**src/rtl/led_pkg.sv**
```systemverilog
// led_pkg: shared constants for the LED pattern generator.
//   mode_e     - pattern select encodings (MODE_BLINK/CHASE/BOUNCE/COUNT)
//   dir_e      - bounce travel direction
//   PRESCALE_W - prescaler counter width, wide enough for any legal DIV
package led_pkg;

    typedef enum logic [1:0] {
        MODE_BLINK  = 2'b00,
        MODE_CHASE  = 2'b01,
        MODE_BOUNCE = 2'b10,
        MODE_COUNT  = 2'b11
    } mode_e;

    typedef enum logic {
        DIR_LEFT  = 1'b0,
        DIR_RIGHT = 1'b1
    } dir_e;

    localparam int unsigned PRESCALE_W = 32;

endpackage

```
**src/rtl/tick_div.sv**
```systemverilog
// tick_div: step prescaler. Counts 0..DIV-1 while EN is high and flags the
// wrapping edge on TICK; holds while EN is low; CLR restarts it from zero.
//   CLOCK_50 - system clock (rising edge)
//   RESET    - asynchronous active-high reset
//   EN       - count enable
//   CLR      - synchronous clear, overrides EN and suppresses TICK
//   TICK     - high during the cycle whose rising edge wraps the counter
module tick_div
    import led_pkg::*;
#(
    parameter int unsigned DIV = 25000000
) (
    input  logic CLOCK_50,
    input  logic RESET,
    input  logic EN,
    input  logic CLR,
    output logic TICK
);

    localparam logic [PRESCALE_W-1:0] LAST = PRESCALE_W'(DIV - 1);

    logic [PRESCALE_W-1:0] count;

    // Combinational so the pattern register can step on the wrapping edge itself.
    assign TICK = EN && !CLR && (count == LAST);

    always_ff @(posedge CLOCK_50 or posedge RESET) begin
        if (RESET) begin
            count <= '0;
        end else if (CLR) begin
            count <= '0;
        end else if (EN) begin
            if (count == LAST) begin
                count <= '0;
            end else begin
                count <= count + PRESCALE_W'(1);
            end
        end
    end

endmodule

```
**src/rtl/led_pattern_gen.sv**
```systemverilog
// led_pattern_gen: steps an LED pattern (blink, chase, bounce, count) once
// every DIV enabled clock cycles.
//   CLOCK_50 - system clock (rising edge)
//   RESET    - asynchronous active-high reset
//   EN       - step enable; low freezes prescaler and pattern
//   MODE     - pattern select (led_pkg::mode_e encoding)
//   LEDG     - registered LED pattern, WIDTH bits
//   STEP     - registered one-cycle pulse marking a stepped LEDG value
module led_pattern_gen
    import led_pkg::*;
#(
    parameter int unsigned WIDTH = 8,
    parameter int unsigned DIV   = 25000000
) (
    input  logic             CLOCK_50,
    input  logic             RESET,
    input  logic             EN,
    input  logic [1:0]       MODE,
    output logic [WIDTH-1:0] LEDG,
    output logic             STEP
);

    mode_e            mode_q;
    dir_e             dir_q;
    logic             mode_change_c;
    logic             tick_c;
    logic [WIDTH-1:0] next_ledg_c;
    dir_e             next_dir_c;

    // A pending mode change clears the prescaler and swallows a coincident tick.
    assign mode_change_c = (mode_e'(MODE) != mode_q);

    tick_div #(
        .DIV(DIV)
    ) u_tick_div (
        .CLOCK_50(CLOCK_50),
        .RESET   (RESET),
        .EN      (EN),
        .CLR     (mode_change_c),
        .TICK    (tick_c)
    );

    // Pattern loaded when a mode is entered.
    function automatic logic [WIDTH-1:0] init_pattern(input mode_e m);
        case (m)
            MODE_CHASE, MODE_BOUNCE: init_pattern = WIDTH'(1);
            default:                 init_pattern = '0;
        endcase
    endfunction

    // Next pattern and bounce direction for one step of the active mode.
    always_comb begin
        next_ledg_c = LEDG;
        next_dir_c  = dir_q;
        case (mode_q)
            MODE_BLINK: next_ledg_c = ~LEDG;
            MODE_CHASE: next_ledg_c = {LEDG[WIDTH-2:0], LEDG[WIDTH-1]};
            MODE_BOUNCE: begin
                // Flip on arrival at an end so the end position is not repeated.
                if (dir_q == DIR_LEFT) begin
                    next_ledg_c = LEDG << 1;
                    if (next_ledg_c[WIDTH-1]) begin
                        next_dir_c = DIR_RIGHT;
                    end
                end else begin
                    next_ledg_c = LEDG >> 1;
                    if (next_ledg_c[0]) begin
                        next_dir_c = DIR_LEFT;
                    end
                end
            end
            MODE_COUNT: next_ledg_c = LEDG + WIDTH'(1);
            default:    next_ledg_c = LEDG;
        endcase
    end

    // Mode register, pattern, direction and step pulse.
    always_ff @(posedge CLOCK_50 or posedge RESET) begin
        if (RESET) begin
            mode_q <= MODE_BLINK;
            dir_q  <= DIR_LEFT;
            LEDG   <= '0;
            STEP   <= 1'b0;
        end else if (mode_change_c) begin
            mode_q <= mode_e'(MODE);
            dir_q  <= DIR_LEFT;
            LEDG   <= init_pattern(mode_e'(MODE));
            STEP   <= 1'b0;
        end else if (tick_c) begin
            dir_q  <= next_dir_c;
            LEDG   <= next_ledg_c;
            STEP   <= 1'b1;
        end else begin
            STEP   <= 1'b0;
        end
    end

endmodule

```
**config.mk**
```make
export PLATFORM = ihp-sg13g2
export DESIGN_NAME = led_pattern_gen
export DESIGN_NICKNAME = d
export VERILOG_FILES = /design/src/rtl/led_pkg.sv /design/src/rtl/tick_div.sv /design/src/rtl/led_pattern_gen.sv
export SDC_FILE = /design/constraint.sdc
export NUM_CORES = 1
export LEC_CHECK = 0
export ABC_AREA = 1
export BUFFER_PORTS_ARGS = -buffer_cell sg13g2_buf_2
export CORE_UTILIZATION = 60
export CTS_CLUSTER_SIZE = 8
export DETAILED_ROUTE_END_ITERATION = 7
export GPL_TIMING_DRIVEN = 0
export PLACE_DENSITY = 0.81
export SLEW_MARGIN = 25
export SYNTH_ARGS = -nofsm -noshare
export SYNTH_HDL_FRONTEND = slang
export SYNTH_SLANG_ARGS = --single-unit
export TNS_END_PERCENT = 30
```
**constraint.sdc**
```tcl
create_clock -name CLOCK_50 -period 2.3 [get_ports CLOCK_50]
set_clock_uncertainty 0.1 [all_clocks]
set_input_delay 0.23 -clock CLOCK_50 [delete_from_list [all_inputs] [get_ports CLOCK_50]]
set_output_delay 0.23 -clock CLOCK_50 [all_outputs]
set_load 0.01 [all_outputs]
```
==> summary.txt, run 1 <==
STA
  – Max-fanout violation count: 0
  – Setup violators final: 0
  – RSZ-0062 raised after global routing: false
  – Max Slew Vio Count: 0
  – Normalized max-slew margin: 0.876
  – Worst-Margin Slew: 311 ps
  – TNS Setup: 0 ps
  – Fin. Hold Viols: 0
  – Tcrit/Tclk final: 0.862
  – Post-route minimum period: 1980 ps
  – Max frequency: 504 MHz

Floorplan
  – Num ports: 14
  – Core region area: 7070 um^2
  – TAP cells: 0
  – Die area: 14500 um^2
  – Die width: 120 um
  – Row cnt: 22
  – Die height: 120 um
  – Initial core utilization: 0.619

CTS
  – Hold Buf Count CTS: 0
  – Htree depth: 3
  – Clk buf depth: 2
  – CTS tree: built
  – CTS Sinks: 44
  – Num CTS Buffers: 9
  – Clk slew on worst S/H paths: 50 ps
  – Post_cts resized: 0
  – Root buffer cell: buf_4
  – Setup bufs post-CTS: 0
  – Clock latency at the later pin of the worst-skew pair: 230 ps

Synth
  – Yosys warning count: 1
  – Unique masters post-synth: 25
  – Flops & latches, synth: 44
  – Syn Area/Cell: 13.9 um^2
  – Cell area after synthesis: 4380 um^2
  – Largest family of logic cells by synthesized area: simple AND/OR/NAND/NOR gates
  – Sequential share of the synthesized area: 0.493
  – Mux cell area share after synthesis: 0
  – Xor and xnor area share after synthesis: 0.0133
  – Syn Inst Count: 315
  – Compound-Gate Fraction of Synth Area: 0.122
  – Syn nets: 320
  – Simple-gate share of the synthesized area: 0.303

Run
  – Max Cap Viol: 0

Detailed routing
  – Wire length on Metal2: 3880 um
  – DRC viols: 0
  – Final WL: 7440 um
  – Detailed router's first-iteration violation count: 169
  – Drt pass-1 iters: 4
  – Vias post-DR: 2218
  – Routed len/inst: 21.0 um
  – DR WL Metal4: 178 um
  – Post-route ant nets: 0
  – WL Metal3: 3380 um
  – Vias per cell: 6.25

GRT
  – Vias in the first global route: 2168
  – Total grt overflow: 0
  – Overall routing resource usage: 0.0768
  – Pin count of the biggest net entering global routing: 9
  – Initial antenna violation count: 0
  – Global-route wire length before repair: 12600 um

Critical path
  – CP max stage delay: 280 ps
  – Required @ worst endpoint: 2320 ps
  – Crit path kind: reg -> reg
  – Maximum fanout along the worst path: 5
  – CP Capture Type: flop
  – Worst path bufs/invs: 0
  – CP delay by family, top: simple AND/OR/NAND/NOR gates
  – Startpoint Class: flop
  – Slowest CP cell: nand3_1
  – Most frequent CP cell: nand3_1
  – Worst-path cell chain: nand2_2 > nor2_2 > nand3_1 > nor3_2 > nand3_1 > nor3_2 > nand3_1 > nor3_2 > nand3_1 > nand2_1 > nor2b_2
  – Worst EP arrival: 2000 ps

Finish
  – Layout Nets: 358
  – Core Util, Final: 0.672
  – P&R area growth vs syn: 8.50%
  – Layout cell share with drive strength beyond 1: 0.0958
  – Multi-input gate area: 1920 um^2
  – Register area: 2160 um^2
  – ANT cells: 0
  – Filler instances: 363

Placed design
  – Hpwl dp: 5570 um
  – Global placement routability congestion: 0.482
  – Port Buffers: 13

Pwr
  – LEAKAGE: 163 nW
  – PwrDens: 317 nW/um^2
  – Worst IR Drop VDD: 2.59 mV

Worst hold path
  – Worst min-delay path class: in -> reg

Outcome
  – Outcome: finished clean
==> kinds of logic after synthesis <==
group                  Yosys count
AO/OA/AOI/OAI                   57
XOR/XNOR                         4
buffers and inverters           54
flip-flops                      44
AND/OR/NAND/NOR                156
==> sequential cells by signal, indices dropped and copies added, names as in the netlist <==
register          flops
u_tick_div.count     32
LEDG                  8
mode_q                2
STEP                  1
dir_q                 1
==> per-stage QoR <==
step | total power, mW | area [um^2] | setup WS, ps | hold WS [ps] | instances
after floorplan | 1.15 | 4380 | 724 | 162 | 315
after global placement | 1.18 | 4490 | 464 | 175 | 328
after detailed placement | 1.19 | 4600 | 400 | 188 | 342
after CTS | 1.51 | 4750 | 390 | 59.1 | 355
after global routing | 1.55 | 4750 | 141 | 57.0 | 355
final | 1.51 | 4750 | 318 | 65.8 | 355
==> placed cells by master (no fill, tap or decap), types with 2 or more instances in the layout <==
master    instances
a21oi_1          19
a221oi_1          2
a22oi_1           3
buf_1            19
buf_2            13
buf_4             9
dfrbpq_1         44
inv_1            52
nand2_1          46
nand2_2           4
nand3_1          19
nand3b_1          2
nand4_1           6
nor2_1           43
nor2_2            2
nor2b_1           5
nor3_1           16
nor3_2            3
nor4_1            6
o21ai_1          33
xnor2_1           2
xor2_1            2
==> worst register-to-register path: stages (launching register included) <==
cell,delay [ps]
dfrbpq_1,220
nand2_2,60
nor2_2,70
nand3_1,150
nor3_2,190
nand3_1,290
nor3_2,180
nand3_1,210
nor3_2,170
nand3_1,130
nand2_1,70
nor2b_2,30
==> path summary, 6_finish.rpt <==
| check | cells after the start | to | slack (ps) | startpoint |
|---|---|---|---|---|
| max reg2reg | 11 | u_tick_div.count[31]$_DFFE_PP0P_ | 320 | u_tick_div.count[0]$_DFFE_PP0P_ |
| min reg2reg | 1 | u_tick_div.count[22]$_DFFE_PP0P_ | 200 | u_tick_div.count[22]$_DFFE_PP0P_ |
| min | 2 | mode_q[1]$_DFFE_PP0P_ | 70 | MODE[1] |
| max in group asynchronous | 4 | u_tick_div.count[20]$_DFFE_PP0P_ | 1510 | RESET |
| min in group asynchronous | 3 | LEDG[6]$_DFFE_PP0P_ | 290 | RESET |
| max | 11 | u_tick_div.count[31]$_DFFE_PP0P_ | 320 | u_tick_div.count[0]$_DFFE_PP0P_ |
==> cells in the mapped netlist (all sizes together) <==
cell    count  area, um^2
nand2b      2        23.6
and2        1        9.07
nand3      19         172
a22oi       3        32.5
a221oi      2        29.0
a21oi      19         172
nor3       19         194
nand4       6        65.3
dfrbpq     44        2160
xnor2       2        29.0
nor4        6        65.3
o21ai      33         299
xor2        2        29.0
nor2       45         334
nand2      50         377
inv        49         269
buf         5        36.3
nand3b      2        25.4
nor2b       6        58.1
==> cell type report <==
| class | count | area share |
|---|---|---|
| Sequential cell | 44 | 0.454 |
| Multi-Input combinational cell | 217 | 0.404 |
| Inverter | 49 | 0.0566 |
| Timing Repair Buffer | 27 | 0.0462 |
| Clock buffer | 9 | 0.0275 |
| Buffer | 5 | 0.00764 |
| Clock inverter | 4 | 0.00459 |
==> layer usage <==
layer / up-vias / track usage / share of wire
Metal1: 1154 / - / -
Metal2: 1016 / 0.190 / 0.52
Metal3: 46 / 0.125 / 0.45
Metal4: 2 / 0 / 0.024
Metal5: - / 0 / 0.0013
==> power by group <==
| part | switching, mW | internal, mW |
|---|---|---|
| Combinational | 0.0754 | 0.0349 |
| Clock | 0.181 | 0.149 |
| Sequential | 0.0128 | 1.05 |
| Total | 0.269 | 1.24 |
Note: power is estimated with default switching activity, not from simulation.
==> run 2, diff against run 1 <==
--- a/config.mk
+++ b/config.mk
@@ -7,11 +7,12 @@
 export LEC_CHECK = 0
 export ABC_AREA = 1
 export BUFFER_PORTS_ARGS = -buffer_cell sg13g2_buf_2
-export CORE_UTILIZATION = 60
+export CORE_UTILIZATION = 62
+export CTS_BUF_LIST = sg13g2_buf_8
 export CTS_CLUSTER_SIZE = 8
 export DETAILED_ROUTE_END_ITERATION = 7
 export GPL_TIMING_DRIVEN = 0
-export PLACE_DENSITY = 0.81
+export PLACE_DENSITY = 0.84
 export SLEW_MARGIN = 25
 export SYNTH_ARGS = -nofsm -noshare
 export SYNTH_HDL_FRONTEND = slang
==> summary.txt, run 2 (synthesized netlist as in run 1, its figures left out) <==
Pwr
  – Worst IR Drop VDD: 2.87 mV (was 2.59 mV)
  – Clock power frac: 0.288 (was 0.219)
  – Int Power: 1.39 mW (was 1.24 mW)
  – Reg power frac: 0.645 (was 0.708)
  – Switching pwr: 0.277 mW (was 0.269 mW)
  – Combinational Power Share: 0.067 (was 0.073)
  – LEAKAGE: 133 nW (was 163 nW)
  – Net Sw Frac: 0.167 (was 0.179)
  – PwrDens: 345 nW/um^2 (was 317 nW/um^2)

CTS
  – Clk buf depth: 2 (unchanged)
  – Num CTS Buffers: 9 (unchanged)
  – Post_cts resized: 0 (unchanged)
  – CTS tree: built (unchanged)
  – Root buffer cell: buf_8 (was buf_4)
  – Htree depth: 3 (unchanged)
  – Setup bufs post-CTS: 0 (unchanged)
  – Clock latency at the later pin of the worst-skew pair: 170 ps (was 230 ps)
  – Hold Buf Count CTS: 0 (unchanged)
  – CTS Sinks: 44 (unchanged)
  – Clk slew on worst S/H paths: 30 ps (was 50 ps)

STA
  – Tcrit/Tclk final: 0.818 (was 0.862)
  – Hold Slack: 129 ps (was 65.8 ps)
  – Normalized max-slew margin: 0.869 (was 0.876)
  – Max frequency: 531 MHz (was 504 MHz)
  – TNS Setup: 0 ps (unchanged)
  – Post-route minimum period: 1880 ps (was 1980 ps)
  – Worst-Margin Slew: 328 ps (was 311 ps)
  – Fin. Hold Viols: 0 (unchanged)
  – RSZ-0062 raised after global routing: false (unchanged)
  – Setup violators final: 0 (unchanged)
  – Max-fanout violation count: 0 (unchanged)
  – Max Slew Vio Count: 0 (unchanged)

Worst hold path
  – Worst min-delay path class: in -> reg (unchanged)

Critical path
  – CP Capture Type: flop (unchanged)
  – Startpoint Class: flop (unchanged)
  – Maximum fanout along the worst path: 5 (unchanged)
  – Worst EP arrival: 1830 ps (was 2000 ps)
  – Crit path kind: reg -> reg (unchanged)
  – Required @ worst endpoint: 2250 ps (was 2320 ps)
  – Worst-path cell chain: nand2_2 > nor2_2 > nand3_1 > nor3_2 > nand3_1 > nor3_2 > nand3_1 > nor3_2 > nand2_2 > nand2b_2 > nor2b_2 (was nand2_2 > nor2_2 > nand3_1 > nor3_2 > nand3_1 > nor3_2 > nand3_1 > nor3_2 > nand3_1 > nand2_1 > nor2b_2)
  – Slowest CP cell: nand3_1 (unchanged)
  – CP max stage delay: 250 ps (was 280 ps)

GRT
  – Vias in the first global route: 2140 (was 2168)
  – Total grt overflow: 0 (unchanged)
  – Pin count of the biggest net entering global routing: 9 (unchanged)
  – Initial antenna violation count: 0 (unchanged)
  – Overall routing resource usage: 0.0784 (was 0.0768)
  – Global-route wire length before repair: 12600 um (about the same)

Detailed routing
  – DRC viols: 0 (unchanged)
  – Detailed router's first-iteration violation count: 136 (was 169)
  – DR WL Metal4: 322 um (was 178 um)
  – Routed len/inst: 20.9 um (was 21.0 um)
  – Wire length on Metal2: 3910 um (was 3880 um)
  – Final WL: 7380 um (was 7440 um)
  – Vias post-DR: 2187 (was 2218)
  – Vias per cell: 6.18 (was 6.25)
  – WL Metal3: 3150 um (was 3380 um)
  – Drt pass-1 iters: 4 (unchanged)
  – Post-route ant nets: 0 (unchanged)

Finish
  – Commonest non-fill, non-tap cells in the layout: inv_1 (52), nand2_1 (46), dfrbpq_1 (44) (unchanged)
  – Commonest non-fill, non-tap cell in the layout: inv_1 (unchanged)
  – Largest registers: u_tick_div.count (32), LEDG (8), mode_q (2) (unchanged)
  – Layout Nets: 357 (was 358)
  – Layout cell share with drive strength beyond 1: 0.0960 (was 0.0958)
  – ANT cells: 0 (unchanged)
  – Number of flip-flops in the largest register: 32 (unchanged)
  – P&R area growth vs syn: 10.2% (was 8.50%)
  – Filler instances: 319 (was 363)
  – Most flops, register: u_tick_div.count (unchanged)
  – Final Cell Area: 4820 um^2 (was 4750 um^2)

Floorplan
  – Initial core utilization: 0.660 (was 0.619)
  – Row cnt: 21 (was 22)
  – Die width: 119 um (was 120 um)
  – Num ports: 14 (unchanged)
  – Die area: 14200 um^2 (was 14500 um^2)
  – Core region area: 6630 um^2 (was 7070 um^2)
  – TAP cells: 0 (unchanged)
  – Die height: 119 um (was 120 um)

Outcome
  – Outcome: finished clean (unchanged)

Run
  – Max Cap Viol: 0 (unchanged)

Placed design
  – Placed cell areas: 4590 um^2 (was 4600 um^2)
  – Global placement routability congestion: 0.478 (was 0.482)
  – Hpwl dp: 5730 um (was 5570 um)
  – Port Buffers: 13 (unchanged)
run 2: cell types whose count changed in the layout (fill, tap and decap cells not counted):
cell   change
buf_1      -1
buf_8      +9
buf_4      -9
run 2: worst max-delay path, delay by kind of cell (launching register included):
| family | cells | cell delay, ps |
|---|---|---|
| flip-flops | 1 | 200 |
| AND/OR/NAND/NOR | 11 | 1450 |
run 2: worst paths after layout:
path | from | endpoint | slack, ps | depth (start not counted)
setup reg to reg | u_tick_div.count[3]$_DFFE_PP0P_ | u_tick_div.count[31]$_DFFE_PP0P_ | 420 | 11
hold reg to reg | u_tick_div.count[22]$_DFFE_PP0P_ | u_tick_div.count[22]$_DFFE_PP0P_ | 190 | 1
setup / recovery | u_tick_div.count[3]$_DFFE_PP0P_ | u_tick_div.count[31]$_DFFE_PP0P_ | 420 | 11
max in group asynchronous | RESET | u_tick_div.count[16]$_DFFE_PP0P_ | 1400 | 4
hold / removal | MODE[1] | mode_q[1]$_DFFE_PP0P_ | 130 | 2
min in group asynchronous | RESET | u_tick_div.count[13]$_DFFE_PP0P_ | 340 | 3
run 2: area by class of cell:
type | count | area, um^2 | share of cell area
buffer | 5 | 36.3 | 0.00752
clock buffer | 9 | 212 | 0.0440
clock inverter | 4 | 21.8 | 0.00451
inverter | 49 | 269 | 0.0557
multi-input combinational | 217 | 1920 | 0.397
sequential | 44 | 2160 | 0.447
timing repair buffer | 26 | 212 | 0.0440
run 2: through the flow:
step / cells / power [mW] / worst slack (ps) / util
2_1_floorplan: 315 / 1.15 / 724 / -
3_3_place_gp: 328 / 1.18 / 479 / 0.678
3_5_place_dp: 341 / 1.19 / 443 / 0.692
4_1_cts: 354 / 1.67 / 429 / 0.727
5_1_grt: 354 / 1.72 / 226 / 0.727
6_report: 354 / 1.66 / 418 / 0.727
run 2: per-layer routing:
metal	vias to the layer above	share of wire	track usage
Metal3	54	0.43	0.113
Metal1	1148	-	-
Metal4	0	0.044	0.00336
Metal2	985	0.53	0.210
Metal5	-	0	0
run 2: power by group through the flow:
stage	Clock, mW	Sequential, mW	Combinational (mW)
finish	0.479	1.07	0.112
global placement	0	1.08	0.0994
detailed placement	0	1.08	0.111
global route	0.522	1.07	0.125
CTS	0.490	1.07	0.112
floorplan	0	1.08	0.0623
